<file path="config.mk">
export PLATFORM = ihp-sg13g2
export DESIGN_NAME = mips_mc_control
export DESIGN_NICKNAME = d
export VERILOG_FILES = /design/src/rtl/mips_mc_control.sv
export SDC_FILE = /design/constraint.sdc
export NUM_CORES = 1
export LEC_CHECK = 0
export BUFFER_PORTS_ARGS = -buffer_cell sg13g2_buf_2
export CORE_AREA = 25 25 88 91
export DETAILED_ROUTE_END_ITERATION = 7
export DIE_AREA = 0 0 113 116
export PLACE_DENSITY = 0.55
export SKIP_LAST_GASP = 1
export SYNTH_ARGS = -nofsm -noshare
export SYNTH_HDL_FRONTEND = slang
export SYNTH_SLANG_ARGS = --single-unit
</file>
<file path="constraint.sdc">
create_clock -name clk -period 2 [get_ports clk]
set_input_delay 0.2 -clock clk [delete_from_list [all_inputs] [get_ports clk]]
set_output_delay 0.2 -clock clk [all_outputs]
set_load 0.005 [all_outputs]
</file>
<file path="src/rtl/mips_mc_control.sv">
// Multicycle MIPS main control: a Moore FSM sequencing fetch/decode/execute/memory/writeback.
// Outputs are combinational from the state register plus op, memReady and zero.
module mips_mc_control (
  input  logic       clk,
  input  logic       rst,
  input  logic [5:0] op,
  input  logic       memReady,
  input  logic       zero,
  output logic [1:0] ALUop,
  output logic       ALUSrcA,
  output logic [1:0] ALUSrcB,
  output logic [1:0] PCSrc,
  output logic       IorD,
  output logic       IRWrite,
  output logic       MemWrite,
  output logic       MemRead,
  output logic       PCEn,
  output logic       RegWrite,
  output logic       RegDst,
  output logic       MemtoReg,
  output logic       illegalOp,
  output logic [3:0] state
);

  typedef enum logic [3:0] {
    FETCH  = 4'd0,
    DECODE = 4'd1,
    MEMADR = 4'd2,
    MEMRD  = 4'd3,
    MEMWB  = 4'd4,
    MEMWR  = 4'd5,
    EXEC   = 4'd6,
    ALUWB  = 4'd7,
    BRANCH = 4'd8,
    IMMEX  = 4'd9,
    IMMWB  = 4'd10,
    JUMP   = 4'd11
  } state_e;

  localparam logic [5:0] OP_RTYPE = 6'b000000;
  localparam logic [5:0] OP_LW    = 6'b100011;
  localparam logic [5:0] OP_SW    = 6'b101011;
  localparam logic [5:0] OP_BEQ   = 6'b000100;
  localparam logic [5:0] OP_ADDI  = 6'b001000;
  localparam logic [5:0] OP_SLTI  = 6'b001010;
  localparam logic [5:0] OP_J     = 6'b000010;

  state_e state_q, state_d;

  // NOTE: sequential state uses non-blocking assignment so every flop samples pre-edge values.
  always_ff @(posedge clk or posedge rst) begin
    if (rst) state_q <= FETCH;
    else     state_q <= state_d;
  end

  assign state = state_q;

  always_comb begin
    // NOTE: every output and the next state get a default first, so no path can infer a latch.
    state_d   = state_q;
    ALUop     = 2'b00;
    ALUSrcA   = 1'b0;
    ALUSrcB   = 2'b00;
    PCSrc     = 2'b00;
    IorD      = 1'b0;
    IRWrite   = 1'b0;
    MemWrite  = 1'b0;
    MemRead   = 1'b0;
    PCEn      = 1'b0;
    RegWrite  = 1'b0;
    RegDst    = 1'b0;
    MemtoReg  = 1'b0;
    illegalOp = 1'b0;

    unique case (state_q)
      FETCH: begin
        MemRead = 1'b1;
        ALUSrcB = 2'b01;
        IRWrite = memReady;
        PCEn    = memReady;
        if (memReady) state_d = DECODE;
      end
      DECODE: begin
        ALUSrcB = 2'b11;
        case (op)
          OP_LW, OP_SW:     state_d = MEMADR;
          OP_RTYPE:         state_d = EXEC;
          OP_BEQ:           state_d = BRANCH;
          OP_ADDI, OP_SLTI: state_d = IMMEX;
          OP_J:             state_d = JUMP;
          default: begin
            state_d   = FETCH;
            illegalOp = 1'b1;
          end
        endcase
      end
      MEMADR: begin
        ALUSrcA = 1'b1;
        ALUSrcB = 2'b10;
        // IR is stable until the next fetch, so op still names the decoded instruction.
        if (op == OP_LW)      state_d = MEMRD;
        else if (op == OP_SW) state_d = MEMWR;
        else                  state_d = FETCH;
      end
      MEMRD: begin
        MemRead = 1'b1;
        IorD    = 1'b1;
        if (memReady) state_d = MEMWB;
      end
      MEMWB: begin
        RegWrite = 1'b1;
        MemtoReg = 1'b1;
        state_d  = FETCH;
      end
      MEMWR: begin
        MemWrite = 1'b1;
        IorD     = 1'b1;
        if (memReady) state_d = FETCH;
      end
      EXEC: begin
        ALUSrcA = 1'b1;
        ALUop   = 2'b10;
        state_d = ALUWB;
      end
      ALUWB: begin
        RegWrite = 1'b1;
        RegDst   = 1'b1;
        state_d  = FETCH;
      end
      BRANCH: begin
        ALUSrcA = 1'b1;
        ALUop   = 2'b01;
        PCSrc   = 2'b01;
        PCEn    = zero;
        state_d = FETCH;
      end
      IMMEX: begin
        ALUSrcA = 1'b1;
        ALUSrcB = 2'b10;
        ALUop   = (op == OP_SLTI) ? 2'b11 : 2'b00;
        state_d = IMMWB;
      end
      IMMWB: begin
        RegWrite = 1'b1;
        state_d  = FETCH;
      end
      JUMP: begin
        PCSrc   = 2'b10;
        PCEn    = 1'b1;
        state_d = FETCH;
      end
      default: state_d = FETCH;
    endcase
  end

endmodule

</file>
# Word level (Yosys, flattened, before mapping)
# Index checks and enable logic that the tools add are counted.
[op_classes] magnitude_cmp=0 n_shift=0 n_reduce_logical=11 n_bitwise=0 n_addsub=0 n_div=0 mul=0 eq_ne=20 mux=22
[op_table] cell="4-bit one-hot mux with 7 select lines" count=1
[op_table] cell="4-bit one-hot mux with 5 select lines" count=1
[op_table] cell="4-bit by 3-bit == test with 1-bit output, second input constant" count=4
[op_table] cell="4-bit == test, second input constant" count=4
[op_table] cell="6-bit by 4-bit == test with 1-bit output, second input constant" count=2
[op_table] cell="6-bit == test, second input constant" count=2
[op_table] cell="4-bit 2-to-1 mux" count=3
[op_table] cell="2-bit one-hot mux with 3 select lines" count=2
[op_table] cell="1-bit 2-to-1 mux" count=10
[op_table] cell="2-bit OR reduction" count=5
[op_table] cell="4-bit by 2-bit == test with 1-bit output, second input constant" count=2
[op_table] cell="7-bit OR reduction" count=1
[op_table] cell="6-bit by 2-bit == test with 1-bit output, second input constant" count=1
[op_table] cell="6-bit by 3-bit == test with 1-bit output, second input constant" count=1
[op_table] cell="6-bit logical NOT" count=1
[op_table] cell="3-bit 2-to-1 mux" count=2
[op_table] cell="2-bit != test, second input constant" count=3
[op_table] cell="4-bit by 1-bit == test with 1-bit output, second input constant" count=1
[op_table] cell="4-bit logical NOT" count=1
[op_table] cell="2-bit one-hot mux with 2 select lines" count=1
[op_table] cell="4-bit OR reduction" count=1
[op_table] cell="1-bit one-hot mux with 3 select lines" count=1
[op_table] cell="3-bit AND reduction" count=1
[op_table] cell="3-bit OR reduction" count=1
[op_table] cell="2-bit 2-to-1 mux" count=1
[word_totals] wordCells=54 out_inout_bits=20 latchBits=0 mem_count=0 ramBits=0 regBits=4 mem_bits_ro=0

# Logic depth before layout (Yosys ltp)
# Gate-level depths: netlist of the first run.
[logic_depth] ltp_word=4 depth_mapped=6 depth_no_buf=5

# Worst setup path before layout of the first run
# OpenSTA, ideal clock, no wires.
[synth_timing] path_type="register to register" start="reg state_q[0], in the netlist state[0]" end="reg state_q[2], in the netlist state[2]" arrival_ns=0.768 setup_time_ns=0.122 path_stages_with_launch=7 path_slack_ns=1.111 cell_sequence="dfrbpq_1 buf_16 xor2_1 nor2_1 a21oi_2 nor3_2 mux2_1"
[synth_via] elab_chain_cells=3 word_cells_on_any_way=12
[synth_lines] item="start, declared" line="48" rtl="state_e state_q, state_d;"
[synth_lines] item="start signal, assigned" line="53" rtl="else state_q <= state_d;"
[synth_lines] item="4-bit by 2-bit == test with 1-bit output, or another cell as far along" line="75" rtl="unique case (state_q)"
[synth_lines] item="2-bit != test (no line)"
[synth_lines] item="3-bit AND reduction (no line)"
# Several ways; a longest one is shown, not always the timed one.
# A chain may end at the register's enable or synchronous reset.

# Worst setup path in the final report of the first run
[layout_timing] start="reg state_q[1], in the netlist state[1]" end="out RegWrite"
[layout_via] elab_chain_cells=3 word_cells_on_any_way=5
[layout_lines] item="4-bit by 3-bit == test with 1-bit output or 4-bit == test (tied branches)" line="75"
[layout_lines] item="3-bit OR reduction (no line) *"
[layout_lines] item="1-bit 2-to-1 mux *" line="75"
[layout_lines] item="end, declared" line="18" rtl="output logic RegWrite,"
# Every way passes the cells marked *; elsewhere a longest branch is shown, timed or not.

==> results of run 1 <==
==> worst paths after layout <==
path,to,depth (start not counted),slack [ns],start
hold reg to reg,state[3],2,0.32,state[0]
setup / recovery,RegWrite,6,0.74,state[1]
max in group asynchronous,state[0],2,1.63,rst
hold / removal,state[3],2,0.32,state[0]
setup reg to reg,state[1],6,0.83,state[2]
min in group asynchronous,state[2],2,0.35,rst
==> logic make-up (layout without fill, tap and decap cells) <==
group / after synthesis / in the layout / share of synthesized area
AO/OA/AOI/OAI: 22 / 22 / 0.200
XOR/XNOR: 1 / 1 / 0.0128
buffers and inverters: 12 / 46 / 0.160
flip-flops: 4 / 4 / 0.173
multiplexers: 2 / 2 / 0.0321
AND/OR/NAND/NOR: 53 / 53 / 0.422
==> metal layers <==
metal | part of all wire | wire (µm) | global-route usage | up-vias
Metal3 | 0.41 | 1280 | 0.0459 | 8
Metal4 | 0.0068 | 21 | 0 | 0
Metal5 | 0 | 0 | 0 | -
Metal1 | - | - | - | 401
Metal2 | 0.58 | 1800 | 0.0925 | 343
==> report_power, final <==
| group | switching (mW) | total, mW | internal [mW] |
|---|---|---|---|
| Sequential | 0.0197 | 0.162 | 0.143 |
| Combinational | 0.226 | 0.394 | 0.168 |
| Clock | 0.0204 | 0.0498 | 0.0292 |
==> final cells by class <==
cell class              instances  area share
multi-input cells              78       0.566
inverters                       5      0.0204
clock buffers                   3      0.0204
flip-flops and latches          4       0.147
repair buffers                 38       0.246
==> worst max-delay path: stages, from the launching register on <==
cell      delay [ns]
dfrbpq_1        0.19
buf_1           0.15
inv_1           0.15
nand2_1         0.11
nor3_1          0.14
a21o_1          0.11
buf_2           0.07
==> synthesized netlist by cell type, types with 3 or more instances <==
master,instances,area share
nor4_1,3,0.029
nand3_1,7,0.056
inv_1,5,0.024
a21oi_1,8,0.064
or2_1,5,0.040
dfrbpq_1,4,0.17
o21ai_1,7,0.056
nor3_1,4,0.032
nand2_1,7,0.045
nor2_1,14,0.090
==> metrics by stage <==
stage	cell area (µm²)	utilization	worst slack, ns
finish	1330	0.333	0.742
global route	1330	0.333	0.605
CTS	1330	0.333	0.728
detailed placement	1310	0.326	0.850
global placement	1310	0.326	0.853
floorplan	1130	-	1.11
==> run metrics, run 1 <==
Worst-Skew Late Latency 0.14 ns; die area 13100 µm²; # nets final 140; number of max-cap violations 0; Slew HR 0.926; Mapped Nets about 100; RSZ-0062 raised after global routing no; CTS Hold Buffers Added 0; gr usage total 0.0334; Finished Layout Cells 128; multi-input logic area 755 µm²; Placed Cells 125; HPWL Detailed roughly 2.6 mm; critical path class reg -> out; Starting Density 0.282; VDD IR max 1.50 mV; CTS tree built; flip-flop and latch area 196 µm²; #FFs+latches synth 4; initial antenna violation count 0; max-slew violations 0; final hold slack approximately 0.32 ns; Longest Clk Path Bufs 2; Chip Height 116 µm; kind of end point of the critical path output port; DRC errors left 0; CTS Buf Count 3; Overall Power 606 µW; min Tclk post-route 1.26 ns; Worst Path Required around 1.8 ns; register area share after synthesis 0.173; H-tree depth 1; drt wl/cell 24.2 µm; remaining antenna violation count 0; core area 4010 µm²; tap cells 0; Die Span X 113 µm; commonest non-fill, non-tap cell in the layout buf_2; share of cells above drive strength 1 0.297; final hold viol count 0; Synth Area per Inst 12.0 µm²; status completed; arrival time worst endpoint about 1.1 ns; Final TNS setup 0 ns; crit path max fanout 8; most frequent cells in the layout buf_2 (32), nor2_1 (14), buf_1 (9); prevailing post-synth register cell dfrbpq_1; Leak 168 nW; Cell Pwr Density 454 nW/µm²; Hold Crit Class reg -> reg; Final GP Congestion 0.515; drt pass-1 iters 4; Total Wirelength 3.10 mm; Yosys cell types 29; pin count of the biggest net entering global routing 9; CP Launch Type flop; Tcrit/Tclk final 0.629; Synthesis Warnings 1; Root Buffer buf_2; f_max 795 MHz; FP Rows 17; max-fanout violation count 0; Vias between 700 and 800; PostCTS Resize Cnt 0; Worst Max-Slew Pin Slew 0.185 ns; ANT cells 0; clk_skew 0.00131 ns; Congestion Overflow GR 0; vias per inst around 5.9; # setup viols final 0; setup repair bufs after CTS 0; Syn Std Cell Area 1130 µm²; clock sink count 4; IO Port Bufs 29; first-pass GRT wire length 4.92 mm; I/O Pins 30; vias in the first global route 722; Largest register FFs 4; clk slew on worst S/H paths 0.03 ns; Synth-to-Final Area Change 17.8%; fill cell count 303; Cells after Synth 94; First DRT Iteration DRCs 80
(Power assumes the default switching activity.)
==> run 2, diff against run 1 <==
- PLACE_DENSITY: 0.55 -> 0.57
- clock period: 2 -> 1.1 ns (I/O delays scaled with it)
==> run 2 against run 1 <==
Effect of this change: worst hold slack worse by 0.077 ns; setup slack got worse by 0.64 ns; highest routed layer unchanged; power up 88%; critical path depth shrank 1; critical endpoint unchanged; via count rose by 1.1%; clock power is 81% higher; non-clock buffer count rose by 2; critical path type unchanged.
==> run metrics, run 2 (synthesis gave the netlist of run 1 again) <==
kind of end point of the critical path output port; clk_skew 0.00157 ns (+0.000255 ns); Cell Pwr Density 825 nW/µm² (+82%); first-pass GRT wire length 4.97 mm (+1.0%); final hold viol count 0 (unchanged); Die Span X 113 µm (unchanged); # nets final 142 (+1.4%); FF-to-FF setup slack 0.11 ns (-0.72 ns); Worst Max-Slew Pin Slew 0.177 ns (-0.00776 ns); First DRT Iteration DRCs 56 (-30%); I/O Pins 30 (unchanged); max-slew violations 0 (unchanged); delay-heaviest family, CP flip-flops; Congestion Overflow GR 0 (unchanged); RSZ-0062 raised after global routing no; worst-path cell chain inv_2 -> nand2_1 -> nor3_2 -> a21o_1 -> buf_2; Total Wirelength 3.16 mm (+2.0%); arrival time worst endpoint 0.89 ns (-0.17 ns); die area 13100 µm² (unchanged); Chip Height 116 µm (unchanged); vias in the first global route 759 (+5.1%); IO Port Bufs 29 (unchanged); Starting Density 0.282 (unchanged); core area 4010 µm² (unchanged); HPWL Detailed 2.69 mm (+2.1%); ANT cells 0 (unchanged); drt pass-1 iters 4 (unchanged); DRC errors left 0 (unchanged); CTS Hold Buffers Added 0 (unchanged); pin count of the biggest net entering global routing 9 (unchanged); most frequent cells in the layout buf_2 (35), nor2_1 (14), a21oi_1 (8); clock sink count 4 (unchanged); critical path class reg -> out; Overall Power 1.14 mW (+88%); Root Buffer buf_2; Worst-Skew Late Latency 0.14 ns (about the same); Hold Crit Class in -> async; Worst Path Required 0.99 ns (-0.81 ns); initial antenna violation count 0 (unchanged); Tcrit/Tclk final 0.906; gr usage total 0.0339 (+0.000470); Final TNS setup 0 ns (unchanged); # setup viols final 0 (unchanged); Synth-to-Final Area Change 22.1%; Leak 167 nW (-0.14%); H-tree depth 1 (unchanged); CP Launch Type flop; commonest non-fill, non-tap cell in the layout buf_2; FP Rows 17 (unchanged); tap cells 0 (unchanged); number of max-cap violations 0 (unchanged); VDD IR max 6.69 mV (+340%); share of cells above drive strength 1 0.369 (+0.0724); fill cell count 288 (-5.0%); Vias 760 (+1.1%); Largest register FFs 4 (unchanged); Longest Clk Path Bufs 2 (unchanged); Worst R2R Path Depth 5 (-1); CTS tree built; crit path max-delay cell type dfrbpq_1; r2r endpoint state[1]; Slew HR 0.929 (+0.00309); Final GP Congestion 0.510 (-0.89%); remaining antenna violation count 0 (unchanged); max-fanout violation count 0 (unchanged); vias per inst 5.85 (-0.49%); drt wl/cell 24.3 µm (+0.43%); Buf/Inv on CP 2 (-1); Finished Core Util 0.345 (+0.0122); status completed; f_max 1000 MHz; CTS Buf Count 3 (unchanged); Worst path max stage delay 0.24 ns (+0.05 ns); crit path max fanout 7 (-1); clk slew on worst S/H paths 0.03 ns (about the same); min Tclk post-route 0.997 ns; worst r2r src state[2]
-- run 2: worst max-delay path by stage --
stage              from  cells past startpoint       end
2_1_floorplan  state[0]                      6  state[2]
3_3_place_gp   state[2]                      5  state[1]
3_5_place_dp   state[2]                      5  state[1]
4_1_cts        state[1]                      5  RegWrite
5_1_grt        state[1]                      5  ALUop[1]
6_report       state[1]                      5  RegWrite
-- run 2: routing by layer --
layer / GRT usage / wire (µm)
Metal5: 0 / 0
Metal4: 0 / 89
Metal3: 0.0487 / 1280
Metal2: 0.0911 / 1800
-- run 2: final cells by class --
type                    instances  area (µm²)  share of cell area
flip-flops and latches          4         201               0.146
repair buffers                 40         363               0.262
multi-input cells              78         762               0.551
inverters                       5        29.0              0.0210
clock buffers                   3        27.2              0.0197
-- run 2: stage by stage --
step | hold slack (ns) | cell area (µm²) | cells | worst slack (ns)
after floorplan | 0.271 | 1130 | 94 | 0.211
after global placement | 0.375 | 1310 | 126 | 0.0720
after detailed placement | 0.384 | 1310 | 126 | 0.0722
after CTS | 0.245 | 1340 | 129 | 0.00138
after global routing | 0.254 | 1380 | 130 | 0.000720
final | 0.241 | 1380 | 130 | 0.103
-- run 2: report_power, final --
group	switching, mW	internal [mW]
Combinational	0.401	0.332
Clock	0.0368	0.0531
Sequential	0.0520	0.266
-- run 2: worst register-to-register path: stages (launching register included) --
cell      delay (ns)
dfrbpq_2        0.22
buf_1           0.16
nor2_1          0.08
a221oi_1        0.17
a21o_1          0.15
a22oi_1         0.07
-- run 2: timing repair --
action                     in CTS  in global routing
resized for setup               1                 11
setup buffers                   0                  1
setup endpoints to repair       1                  8
pin swaps                       0                  1
